$ cat src/rtl/eth_frame_serializer_if.sv
// Handshake bundle between the frame source, eth_frame_serializer and the Manchester encoder.
interface eth_frame_serializer_if;
    logic        start;
    logic [47:0] dst_mac;
    logic [47:0] src_mac;
    logic [15:0] eth_type;
    logic [7:0]  pl_data;
    logic        pl_valid;
    logic        pl_last;
    logic        pl_ready;
    logic        bit_out;
    logic        bit_valid;
    logic        bit_ready;
    logic        busy;
    logic        frame_done;
    logic        frame_abort;

    modport master (
        output start, dst_mac, src_mac, eth_type, pl_data, pl_valid, pl_last, bit_ready,
        input  pl_ready, bit_out, bit_valid, busy, frame_done, frame_abort
    );

    modport slave (
        input  start, dst_mac, src_mac, eth_type, pl_data, pl_valid, pl_last, bit_ready,
        output pl_ready, bit_out, bit_valid, busy, frame_done, frame_abort
    );
endinterface

$ cat src/rtl/eth_frame_serializer.sv
// 10BASE-T frame serializer: preamble/SFD/header/payload/FCS streamed LSB-first, then inter-frame gap.
// Define ETH_SER_PAD_EN to zero-pad short payloads up to MIN_PAYLOAD bytes.
module eth_frame_serializer #(
    parameter int unsigned IFG_BITS    = 96,
    parameter int unsigned MIN_PAYLOAD = 46,
    parameter int unsigned MAX_PAYLOAD = 1500
) (
    input  logic                   CLK,
    input  logic                   RST,
    eth_frame_serializer_if.slave  bus
);
    localparam logic [2:0] S_IDLE = 3'd0;
    localparam logic [2:0] S_PRE  = 3'd1;
    localparam logic [2:0] S_SFD  = 3'd2;
    localparam logic [2:0] S_HDR  = 3'd3;
    localparam logic [2:0] S_PAY  = 3'd4;
`ifdef ETH_SER_PAD_EN
    localparam logic [2:0] S_PAD  = 3'd5;
`endif
    localparam logic [2:0] S_FCS  = 3'd6;
    localparam logic [2:0] S_IFG  = 3'd7;

    localparam int unsigned CNT_MAX  = (MAX_PAYLOAD > MIN_PAYLOAD) ? MAX_PAYLOAD : MIN_PAYLOAD;
    localparam int unsigned CNT_W    = $clog2(CNT_MAX + 1);
    localparam int unsigned IFG_W    = $clog2(IFG_BITS + 1);
    localparam logic [31:0] CRC_POLY = 32'hEDB88320;

    logic [2:0]       state;
    logic [7:0]       sh;
    logic [2:0]       idx;
    logic [3:0]       byte_cnt;
    logic [111:0]     hdr;
    logic [CNT_W-1:0] pay_cnt;
    logic             last_q;
    logic [31:0]      crc;
    logic [IFG_W-1:0] ifg_cnt;
    logic             bit_valid_q;
    logic             done_q;
    logic             abort_q;

    logic             hs;
    logic             byte_end;
    logic             need_byte;
    logic             crc_en;
    logic [31:0]      crc_nxt;

    assign hs       = bit_valid_q && bus.bit_ready;
    assign byte_end = hs && (idx == 3'd7);
    // A payload byte is pulled on the edge that retires the previous byte's last bit.
    assign need_byte = byte_end &&
                       (((state == S_HDR) && (byte_cnt == 4'd13)) ||
                        ((state == S_PAY) && !last_q && (pay_cnt != CNT_W'(MAX_PAYLOAD))));
`ifdef ETH_SER_PAD_EN
    assign crc_en = hs && ((state == S_HDR) || (state == S_PAY) || (state == S_PAD));
`else
    assign crc_en = hs && ((state == S_HDR) || (state == S_PAY));
`endif

    always_comb begin
        crc_nxt = {1'b0, crc[31:1]};
        if (crc[0] ^ sh[0]) begin
            crc_nxt = crc_nxt ^ CRC_POLY;
        end
    end

    assign bus.pl_ready    = need_byte;
    assign bus.bit_out     = (state == S_FCS) ? ~crc[0] : sh[0];
    assign bus.bit_valid   = bit_valid_q;
    assign bus.busy        = (state != S_IDLE);
    assign bus.frame_done  = done_q;
    assign bus.frame_abort = abort_q;

    always_ff @(posedge CLK or posedge RST) begin
        if (RST) begin
            state       <= S_IDLE;
            sh          <= '0;
            idx         <= '0;
            byte_cnt    <= '0;
            hdr         <= '0;
            pay_cnt     <= '0;
            last_q      <= 1'b0;
            crc         <= '1;
            ifg_cnt     <= '0;
            bit_valid_q <= 1'b0;
            done_q      <= 1'b0;
            abort_q     <= 1'b0;
        end else begin
            done_q  <= 1'b0;
            abort_q <= 1'b0;
            if (crc_en) begin
                crc <= crc_nxt;
            end
            if (hs) begin
                idx <= idx + 3'd1;
                sh  <= {1'b0, sh[7:1]};
            end
            case (state)
                S_IDLE: begin
                    if (bus.start) begin
                        hdr         <= {bus.dst_mac, bus.src_mac, bus.eth_type};
                        sh          <= 8'h55;
                        idx         <= '0;
                        byte_cnt    <= '0;
                        pay_cnt     <= '0;
                        last_q      <= 1'b0;
                        crc         <= '1;
                        bit_valid_q <= 1'b1;
                        state       <= S_PRE;
                    end
                end
                S_PRE: begin
                    if (byte_end) begin
                        if (byte_cnt == 4'd6) begin
                            sh       <= 8'hD5;
                            byte_cnt <= '0;
                            state    <= S_SFD;
                        end else begin
                            sh       <= 8'h55;
                            byte_cnt <= byte_cnt + 4'd1;
                        end
                    end
                end
                S_SFD: begin
                    if (byte_end) begin
                        sh    <= hdr[111:104];
                        hdr   <= {hdr[103:0], 8'h00};
                        state <= S_HDR;
                    end
                end
                S_HDR: begin
                    if (byte_end) begin
                        if (byte_cnt == 4'd13) begin
                            if (bus.pl_valid) begin
                                sh      <= bus.pl_data;
                                pay_cnt <= CNT_W'(1);
                                last_q  <= bus.pl_last;
                                state   <= S_PAY;
                            end else begin
                                abort_q     <= 1'b1;
                                bit_valid_q <= 1'b0;
                                ifg_cnt     <= '0;
                                state       <= S_IFG;
                            end
                        end else begin
                            sh       <= hdr[111:104];
                            hdr      <= {hdr[103:0], 8'h00};
                            byte_cnt <= byte_cnt + 4'd1;
                        end
                    end
                end
                S_PAY: begin
                    if (byte_end) begin
                        if (last_q) begin
`ifdef ETH_SER_PAD_EN
                            if (pay_cnt < CNT_W'(MIN_PAYLOAD)) begin
                                sh      <= '0;
                                pay_cnt <= pay_cnt + CNT_W'(1);
                                state   <= S_PAD;
                            end else begin
                                byte_cnt <= '0;
                                state    <= S_FCS;
                            end
`else
                            byte_cnt <= '0;
                            state    <= S_FCS;
`endif
                        end else if (pay_cnt == CNT_W'(MAX_PAYLOAD) || !bus.pl_valid) begin
                            abort_q     <= 1'b1;
                            bit_valid_q <= 1'b0;
                            ifg_cnt     <= '0;
                            state       <= S_IFG;
                        end else begin
                            sh      <= bus.pl_data;
                            pay_cnt <= pay_cnt + CNT_W'(1);
                            last_q  <= bus.pl_last;
                        end
                    end
                end
`ifdef ETH_SER_PAD_EN
                S_PAD: begin
                    if (byte_end) begin
                        sh <= '0;
                        if (pay_cnt == CNT_W'(MIN_PAYLOAD)) begin
                            byte_cnt <= '0;
                            state    <= S_FCS;
                        end else begin
                            pay_cnt <= pay_cnt + CNT_W'(1);
                        end
                    end
                end
`endif
                S_FCS: begin
                    // The finished CRC register is shifted out directly; bit_out presents its complement.
                    if (hs) begin
                        crc <= {1'b0, crc[31:1]};
                    end
                    if (byte_end) begin
                        if (byte_cnt == 4'd3) begin
                            done_q      <= 1'b1;
                            bit_valid_q <= 1'b0;
                            ifg_cnt     <= '0;
                            state       <= S_IFG;
                        end else begin
                            byte_cnt <= byte_cnt + 4'd1;
                        end
                    end
                end
                S_IFG: begin
                    if (bus.bit_ready) begin
                        if (ifg_cnt == IFG_W'(IFG_BITS - 1)) begin
                            state <= S_IDLE;
                        end else begin
                            ifg_cnt <= ifg_cnt + IFG_W'(1);
                        end
                    end
                end
                default: state <= S_IDLE;
            endcase
        end
    end
endmodule

$ cat src/flat_wrapper.sv
// flat-port wrapper written by rule: the top's interface ports become plain ports
module eth_frame_serializer_flat 
#(
    parameter int unsigned IFG_BITS    = 96,
    parameter int unsigned MIN_PAYLOAD = 46,
    parameter int unsigned MAX_PAYLOAD = 1500
)
  (CLK, RST, bus_start, bus_dst_mac, bus_src_mac, bus_eth_type, bus_pl_data, bus_pl_valid, bus_pl_last, bus_bit_ready, bus_pl_ready, bus_bit_out, bus_bit_valid, bus_busy, bus_frame_done, bus_frame_abort);
  eth_frame_serializer_if bus_i ();
  input  logic CLK;
  input  logic RST;
  input wire logic [$bits(bus_i.start)-1:0] bus_start;
  input wire logic [$bits(bus_i.dst_mac)-1:0] bus_dst_mac;
  input wire logic [$bits(bus_i.src_mac)-1:0] bus_src_mac;
  input wire logic [$bits(bus_i.eth_type)-1:0] bus_eth_type;
  input wire logic [$bits(bus_i.pl_data)-1:0] bus_pl_data;
  input wire logic [$bits(bus_i.pl_valid)-1:0] bus_pl_valid;
  input wire logic [$bits(bus_i.pl_last)-1:0] bus_pl_last;
  input wire logic [$bits(bus_i.bit_ready)-1:0] bus_bit_ready;
  output wire logic [$bits(bus_i.pl_ready)-1:0] bus_pl_ready;
  output wire logic [$bits(bus_i.bit_out)-1:0] bus_bit_out;
  output wire logic [$bits(bus_i.bit_valid)-1:0] bus_bit_valid;
  output wire logic [$bits(bus_i.busy)-1:0] bus_busy;
  output wire logic [$bits(bus_i.frame_done)-1:0] bus_frame_done;
  output wire logic [$bits(bus_i.frame_abort)-1:0] bus_frame_abort;
  assign bus_i.start = bus_start;
  assign bus_i.dst_mac = bus_dst_mac;
  assign bus_i.src_mac = bus_src_mac;
  assign bus_i.eth_type = bus_eth_type;
  assign bus_i.pl_data = bus_pl_data;
  assign bus_i.pl_valid = bus_pl_valid;
  assign bus_i.pl_last = bus_pl_last;
  assign bus_i.bit_ready = bus_bit_ready;
  assign bus_pl_ready = bus_i.pl_ready;
  assign bus_bit_out = bus_i.bit_out;
  assign bus_bit_valid = bus_i.bit_valid;
  assign bus_busy = bus_i.busy;
  assign bus_frame_done = bus_i.frame_done;
  assign bus_frame_abort = bus_i.frame_abort;
  eth_frame_serializer #(.IFG_BITS(IFG_BITS), .MIN_PAYLOAD(MIN_PAYLOAD), .MAX_PAYLOAD(MAX_PAYLOAD)) u_core (.CLK(CLK), .RST(RST), .bus(bus_i));
endmodule
$ cat config.mk
export PLATFORM = ihp-sg13g2
export DESIGN_NAME = eth_frame_serializer_flat
export DESIGN_NICKNAME = d
export VERILOG_FILES = /design/src/rtl/eth_frame_serializer_if.sv /design/src/rtl/eth_frame_serializer.sv /design/src/flat_wrapper.sv
export SDC_FILE = /design/constraint.sdc
export NUM_CORES = 1
export LEC_CHECK = 0
export ABC_AREA = 1
export BUFFER_PORTS_ARGS = -buffer_cell sg13g2_buf_2
export CAP_MARGIN = 20
export CORE_AREA = 18 18 224 227
export CTS_BUF_LIST = sg13g2_buf_8
export CTS_CLUSTER_SIZE = 6
export DETAILED_ROUTE_END_ITERATION = 10
export DIE_AREA = 0 0 242 245
export GPL_TIMING_DRIVEN = 0
export PLACE_DENSITY = 0.72
export REMOVE_ABC_BUFFERS = 1
export SKIP_LAST_GASP = 1
export SLEW_MARGIN = 20
export SYNTH_ARGS = -nofsm -noshare
export SYNTH_HDL_FRONTEND = slang
export SYNTH_SLANG_ARGS = --single-unit
$ cat constraint.sdc
create_clock -name CLK -period 5.25 [get_ports CLK]
set_input_delay 0.7875 -clock CLK [delete_from_list [all_inputs] [get_ports CLK]]
set_output_delay 0.7875 -clock CLK [all_outputs]
set_load 0.05 [all_outputs]
==> results by group, run 1 <==
STA
  – Number of setup violations in the final report: 0
  – Period utilization: 0.466
  – Headroom to the max-slew limit: 0.866
  – Worst-Margin Slew: 0.337 ns
  – Hold violation total from the final report: 0
  – Number of pins with negative max-slew slack in the final report: 0
  – Clock tree skew after final layout: 0.0138 ns
  – Post-Route Hold Slack: 0.273 ns
  – Pins over their fanout limit: 1
  – Maximum clock frequency: 0.409 GHz
  – Unrepaired setup endpoints after global routing: false
  – Min cycle time layout: 2.45 ns

Finish
  – Fin cells: 1451
  – Register area: 9010 um2
  – Ratio of cells with drive above 1 in the final layout: 0.143
  – Layout Cell Area excl Fill: 20300 um2
  – Synth-to-layout area growth: 15.4%
  – Multi-input gate area in the final layout: 7510 um2
  – Final #Nets: 1571
  – Fraction of the core area covered by cells at the end of the flow: 0.475
  – Inserted Diodes: 0
  – Fill cell total of the finished layout: 2521

Routing
  – DR vias/cell: 5.99
  – Residual antenna-violating net count after detailed routing: 0
  – DRC marker count from the first detailed-route iteration: 453
  – DR vias: 8689
  – DRT Metal2 WL: 17.6 mm
  – Routed wire length per instance: 24.2 um
  – Wirelength, routed: 35.1 mm
  – Drt drc: 0
  – Wire length on Metal4: 792 um
  – Metal3 layer wire length in the routed design: 16.7 mm
  – Total iterations of the first detailed-routing run: 5

Worst setup path
  – R2r endpoint: u_core.hdr[1]$_DFFE_PP0P_
  – Crit Reg-Reg Startpoint: u_core.state[2]$_DFFE_PP0P_
  – FF-to-FF path depth: 14
  – Worst endpoint data arrival time: 2.62 ns
  – Data required time at the worst endpoint: 5.43 ns
  – Worst setup path category: reg -> reg
  – Launching instance or port of the critical path: u_core.state[2]$_DFFE_PP0P_
  – Slack of the worst reg-to-reg path: 2.80 ns
  – Setup crit end: u_core.hdr[1]$_DFFE_PP0P_
  – Maximum fanout count along the critical path: 8
  – Worst Setup End Kind: flip-flop
  – Startpoint type of the worst setup path: flip-flop

Placed design
  – Cell Count Post-Placement: 1394
  – Number of port buffers: 131
  – Routability Congestion: 0.558
  – HPWL after detailed placement: 26.9 mm
  – Dpl cell area: 19100 um2

Clock network
  – Clock root buffer: sg13g2_buf_8
  – Post-cts resize count: 0
  – Buffer depth of the longest clock path: 3
  – TritonCTS clock tree: built
  – Number of setup buffers added after CTS: 0
  – Later-pin clock latency in the skew report: 0.31 ns
  – Total CTS buffers: 49
  – CTS Hold Buffers Added: 0
  – Clock H-tree levels: 5
  – Clock slew at the register clock pins of the worst setup and hold paths: 0.03 ns
  – Clock sink total: 184

Synth
  – Number of distinct library cell variants in the gate-level netlist after synthesis: 29
  – Largest area contributor in the synthesized netlist: sg13g2_dfrbpq_1
  – Average cell area after synthesis: 14.7 um2
  – Dominant register cell in the synthesized netlist: sg13g2_dfrbpq_1
  – Top-count cell post-synth: sg13g2_nand2_1
  – Cell area after technology mapping: 17600 um2
  – Instance count of the mapped netlist: 1193
  – Largest cells by area after synthesis: sg13g2_dfrbpq_1, sg13g2_o21ai_1, sg13g2_nand2_1, sg13g2_nand2b_1, sg13g2_nor2_1
  – Synth cell count leaders: sg13g2_nand2_1, sg13g2_o21ai_1, sg13g2_dfrbpq_1
  – Yosys top cell area share: 0.512
  – Seq cells post-synth: 184
  – Sequential-to-total area share from yosys stat: 0.512
  – Number of warnings issued by yosys: 1

Die
  – Starting Density: 0.412
  – Core ar.: 42700 um2
  – Site Rows: 55
  – Number of well taps: 0
  – Height of the die: 245 um
  – I/O pins: 132
  – Width of the chip: 242 um
  – Area of the die: 59300 um2

Power
  – Switching component of the power: 1740 uW
  – Worst vdd ir: 4880 uV
  – Share of power burned in the clock network: 0.193
  – Proportion of power drawn by flip-flops and latches: 0.507
  – Switching fraction of total power: 0.302
  – Tot Pwr: 5760 uW
  – Combinational share of power: 0.301
  – PD cells: 284 nW/um2
  – Internal Pwr Total: 4020 uW
  – Static leakage: 1.51 uW

GRT
  – Vias in the first global route: 8869
  – Pin count of the biggest net entering global routing: 17
  – Total overflow reported by the global router: 0
  – Number of antenna violations at the first check in global routing: 0
  – First-pass GRT wire length: 55.6 mm
  – All-Layer GR Usage: 0.0781

Run status
  – Result of the run: finished, violations left
  – Violated checks: max-fanout violations

Worst hold path
  – Worst min-delay path category: reg -> reg

Job
  – Max cap viols: 0
[placed cells by master, fill, tap and decap left out, drive strengths merged]
cell / n
inv: 71
a21o: 1
nand2: 291
o21ai: 284
xor2: 3
buf: 320
or3: 1
nor2: 63
and2: 3
a21oi: 28
nand2b: 110
nand3b: 4
nand3: 39
a22oi: 10
mux2: 2
xnor2: 6
nor2b: 13
dfrbpq: 184
nand4: 5
nor3: 13
[layout make-up]
class / instances / area share
Clock buffer: 49 / 0.0569
Clock inverter: 8 / 0.00214
Inverter: 63 / 0.0182
Multi-Input combinational cell: 876 / 0.370
Sequential cell: 184 / 0.444
Timing Repair Buffer: 271 / 0.109
[cells by family after synthesis]
kind of cell,synth area share
compound gates,0.169
xor+xnor,0.00743
buf+inv,0.0604
flops,0.512
mux,0.00206
simple gates,0.249
[flip-flops by register name (all words and copies together), names as in the netlist, 3 cells and up]
| register | flops |
|---|---|
| u_core.byte_cnt | 4 |
| u_core.idx | 3 |
| u_core.sh | 8 |
| u_core.ifg_cnt | 7 |
| u_core.pay_cnt | 11 |
| u_core.hdr | 112 |
| u_core.state | 3 |
| u_core.crc | 32 |
[power by group through the flow]
stage / registers (uW) / logic, uW / clock network [uW]
final: 2920 / 1730 / 1110
after CTS: 2920 / 1730 / 1120
after global routing: 2950 / 1980 / 1180
after floorplan: 2880 / 1410 / 0
after global placement: 2920 / 1680 / 0
after detailed placement: 2930 / 1720 / 0
[critical path, stage by stage (launching register included)]
cell	delay (ns)
sg13g2_dfrbpq_1	0.29
sg13g2_inv_4	0.05
sg13g2_buf_1	0.17
sg13g2_nand2_1	0.18
sg13g2_buf_1	0.16
sg13g2_nor2_1	0.17
sg13g2_nand2_1	0.09
sg13g2_nand4_1	0.08
sg13g2_buf_1	0.21
sg13g2_buf_1	0.21
sg13g2_buf_1	0.21
sg13g2_buf_1	0.20
sg13g2_buf_1	0.19
sg13g2_nand2_1	0.08
sg13g2_o21ai_1	0.04
[metrics by stage]
step / setup slack (ns) / setup TNS [ns]
global route: 2.53 / 0
detailed placement: 2.45 / 0
finish: 2.80 / 0
global placement: -7.49 / -864.78
CTS: 2.73 / 0
floorplan: -3.96 / -443.79
[worst min-delay path by stage]
stage	from	end	slack (ns)	cells past startpoint
after floorplan	u_core.hdr[105]$_DFFE_PP0P_	u_core.hdr[105]$_DFFE_PP0P_	0.27	2
after global placement	u_core.crc[29]$_DFF_PP1_	u_core.crc[28]$_DFF_PP1_	0.27	2
after detailed placement	u_core.crc[17]$_DFF_PP1_	u_core.crc[16]$_DFF_PP1_	0.28	2
after CTS	u_core.crc[17]$_DFF_PP1_	u_core.crc[16]$_DFF_PP1_	0.27	2
after global routing	u_core.hdr[94]$_DFFE_PP0P_	u_core.hdr[94]$_DFFE_PP0P_	0.30	2
final	u_core.crc[17]$_DFF_PP1_	u_core.crc[16]$_DFF_PP1_	0.27	2
[metal layers]
layer,track usage,vias up,part of all wire
Metal4,0.000145,8,0.023
Metal5,0,-,0.0010
Metal3,0.136,176,0.47
Metal2,0.180,3922,0.50
Metal1,-,4583,-
Power figures use the tool's default switching activity.
==> run 2: changes to the inputs <==
==> constraint.sdc (replaced) <==
create_clock -name CLK -period 2.3 [get_ports CLK]
set_input_delay 0.345 -clock CLK [delete_from_list [all_inputs] [get_ports CLK]]
set_output_delay 0.345 -clock CLK [all_outputs]
set_load 0.05 [all_outputs]
==> run 2 against run 1 <==
The flow still finishes with violations (max-fanout violations); design area is 0.56% higher; combinational power is 130% higher; wire length is 0.43% higher; first-iteration DRC count is 4.0% higher; clock skew is 0.0011 ns lower; sequential cell count stayed put; die area stayed put; count of clock-buffer cells in the layout stayed put; critical path depth stayed put; critical endpoint unchanged; largest cell class unchanged; highest routed layer is now Metal4.
==> results by group, run 2 (synthesis results as in run 1) <==
Finish
  – Multi-input gate area in the final layout: 7520 um2 (about the same)
  – Register area: 9010 um2 (unchanged)
  – Fill cell total of the finished layout: 2521 (unchanged)
  – Highest-count cells in the layout ignoring fill and taps: sg13g2_nand2_1, sg13g2_o21ai_1, sg13g2_dfrbpq_1, sg13g2_buf_1, sg13g2_buf_2
  – Layout Cell Area excl Fill: 20400 um2 (+0.56%)
  – Ratio of cells with drive above 1 in the final layout: 0.149 (+0.00586)
  – Final #Nets: 1581 (+0.64%)
  – Number of flip-flops under the largest register name: 112 (unchanged)
  – Synth-to-layout area growth: 16.1%
  – Inserted Diodes: 0 (unchanged)
  – Top Registers: u_core.hdr (112), u_core.crc (32), u_core.pay_cnt (11)
  – Top reg by flops: u_core.hdr

Power
  – Worst vdd ir: 11100 uV (+130%)
  – PD cells: 648 nW/um2 (+130%)
  – Static leakage: 1.51 uW (-0.44%)

Placed design
  – Dpl ws: -0.207 ns (-2.65 ns)
  – HPWL after detailed placement: 26.9 mm (unchanged)
  – Number of port buffers: 131 (unchanged)
  – Dpl cell area: 19100 um2 (unchanged)
  – Routability Congestion: 0.558 (unchanged)

STA
  – Unrepaired setup endpoints after global routing: true
  – Min cycle time layout: 2.11 ns (-0.334 ns)
  – Number of setup violations in the final report: 0 (unchanged)
  – Number of pins with negative max-slew slack in the final report: 0 (unchanged)
  – Clock tree skew after final layout: 0.0128 ns (-0.00105 ns)
  – Minimum setup slack in the final design: 0.188 ns (-2.62 ns)
  – Headroom to the max-slew limit: 0.863 (-0.00270)
  – Maximum clock frequency: 0.474 GHz (+16%)
  – Worst-Margin Slew: 0.344 ns (+0.00676 ns)
  – Pins over their fanout limit: 1 (unchanged)
  – Hold violation total from the final report: 0 (unchanged)
  – Period utilization: 0.918 (+0.452)

Routing
  – DR vias: 8713 (+0.28%)
  – DR vias/cell: 5.96 (-0.41%)
  – Total iterations of the first detailed-routing run: 4 (-1)
  – Drt drc: 0 (unchanged)
  – Residual antenna-violating net count after detailed routing: 0 (unchanged)
  – Wirelength, routed: 35.3 mm (+0.43%)
  – Routed wire length per instance: 24.1 um (-0.26%)
  – DRC marker count from the first detailed-route iteration: 471 (+4.0%)

GRT
  – Total overflow reported by the global router: 0 (unchanged)
  – Global-route track usage on Metal2: 0.180 (-0.000435)
  – All-Layer GR Usage: 0.0782 (about the same)
  – Vias in the first global route: 8880 (+0.12%)
  – Number of antenna violations at the first check in global routing: 0 (unchanged)
  – Pin count of the biggest net entering global routing: 17 (unchanged)
  – First-pass GRT wire length: 55.6 mm (about the same)
  – Global route hottest layer: Metal2
  – Metal3 usage in global routing: 0.136 (+0.000462)
  – Metal4 usage: 0.000145 (unchanged)

Clock network
  – Clock H-tree levels: 5 (unchanged)
  – Clock sink total: 184 (unchanged)
  – CTS Hold Buffers Added: 0 (unchanged)
  – Clock slew at the register clock pins of the worst setup and hold paths: 0.03 ns (about the same)
  – TritonCTS clock tree: built
  – Total CTS buffers: 49 (unchanged)
  – Clock root buffer: sg13g2_buf_8
  – Later-pin clock latency in the skew report: 0.31 ns (about the same)
  – Buffer depth of the longest clock path: 3 (unchanged)

Die
  – Site Rows: 55 (unchanged)
  – Number of well taps: 0 (unchanged)
  – Width of the chip: 242 um (unchanged)
  – Height of the die: 245 um (unchanged)
  – Area of the die: 59300 um2 (unchanged)
  – Starting Density: 0.412 (unchanged)
  – I/O pins: 132 (unchanged)
  – Core ar.: 42700 um2 (unchanged)

Worst hold path
  – Worst min-delay path category: in -> reg

Worst setup path
  – Worst endpoint data arrival time: 2.29 ns (-0.33 ns)
  – Startpoint type of the worst setup path: flip-flop
  – Worst Setup End Kind: flip-flop
  – Data required time at the worst endpoint: 2.48 ns (-2.95 ns)
  – Worst setup path category: reg -> reg
  – Maximum fanout count along the critical path: 8 (unchanged)

Job
  – Max cap viols: 0 (unchanged)

Run status
  – Violated checks: max-fanout violations
  – Result of the run: finished, violations left
-- run 2: cell type report --
| type | count | area share |
|---|---|---|
| timing repair buffer | 281 | 0.113 |
| sequential | 184 | 0.442 |
| multi-input combinational | 876 | 0.368 |
| inverter | 63 | 0.0181 |
| clock inverter | 8 | 0.00213 |
| clock buffer | 49 | 0.0566 |
-- run 2: path summary, 6_finish.rpt --
| path | from | to | slack, ns | depth (start not counted) |
|---|---|---|---|---|
| setup / recovery | u_core.state[2]$_DFFE_PP0P_ | u_core.hdr[1]$_DFFE_PP0P_ | 0.19 | 14 |
| hold / removal | bus_eth_type[2] | u_core.hdr[2]$_DFFE_PP0P_ | 0.21 | 3 |
| setup reg to reg | u_core.state[2]$_DFFE_PP0P_ | u_core.hdr[1]$_DFFE_PP0P_ | 0.19 | 14 |
| hold reg to reg | u_core.crc[17]$_DFF_PP1_ | u_core.crc[16]$_DFF_PP1_ | 0.27 | 2 |
| max in group asynchronous | RST | u_core.hdr[24]$_DFFE_PP0P_ | 0.98 | 7 |
| min in group asynchronous | RST | u_core.crc[0]$_DFF_PP1_ | 0.62 | 4 |
-- run 2: repair_timing --
item,in CTS,in global routing
setup endpoints to repair,30,62
resized for setup,1,7
setup buffers,3,8
pin swaps,1,1
-- run 2: through the flow --
step	util	total power [uW]	hold slack, ns	setup TNS [ns]	instances
after global routing	0.478	14000	0.171	-0.0735	1461
after CTS	0.476	13200	0.190	0	1453
after floorplan	-	8870	0.265	-1054.35	1123
final	0.478	13200	0.214	0	1461
after detailed placement	0.447	10600	0.277	-3.20	1394
after global placement	0.423	8880	0.273	-1700.81	1254
-- run 2: power breakdown --
part / switching [uW] / internal, uW
clock: 962 / 1570
sequential: 453 / 6200
combinational: 2580 / 1460
total: 3990 / 9230
-- run 2: metal layers --
metal   vias to the layer above  wire length (um)
Metal3                      173             16800
Metal4                        0               761
Metal5                        -                 0
Metal2                     3936             17700
Metal1                     4604                 -
-- run 2: worst max-delay path: stages, from the launching register on --
cell and delay, ns:
sg13g2_dfrbpq_1 0.28, sg13g2_inv_4 0.05, sg13g2_buf_1 0.18, sg13g2_nand2_2 0.12, sg13g2_buf_1 0.16, sg13g2_nor2_2 0.13, sg13g2_nand2_1 0.08, sg13g2_nand4_1 0.06
sg13g2_buf_4 0.12, sg13g2_buf_1 0.16, sg13g2_buf_2 0.17, sg13g2_buf_1 0.18, sg13g2_buf_1 0.19, sg13g2_nand2_1 0.08, sg13g2_o21ai_1 0.04
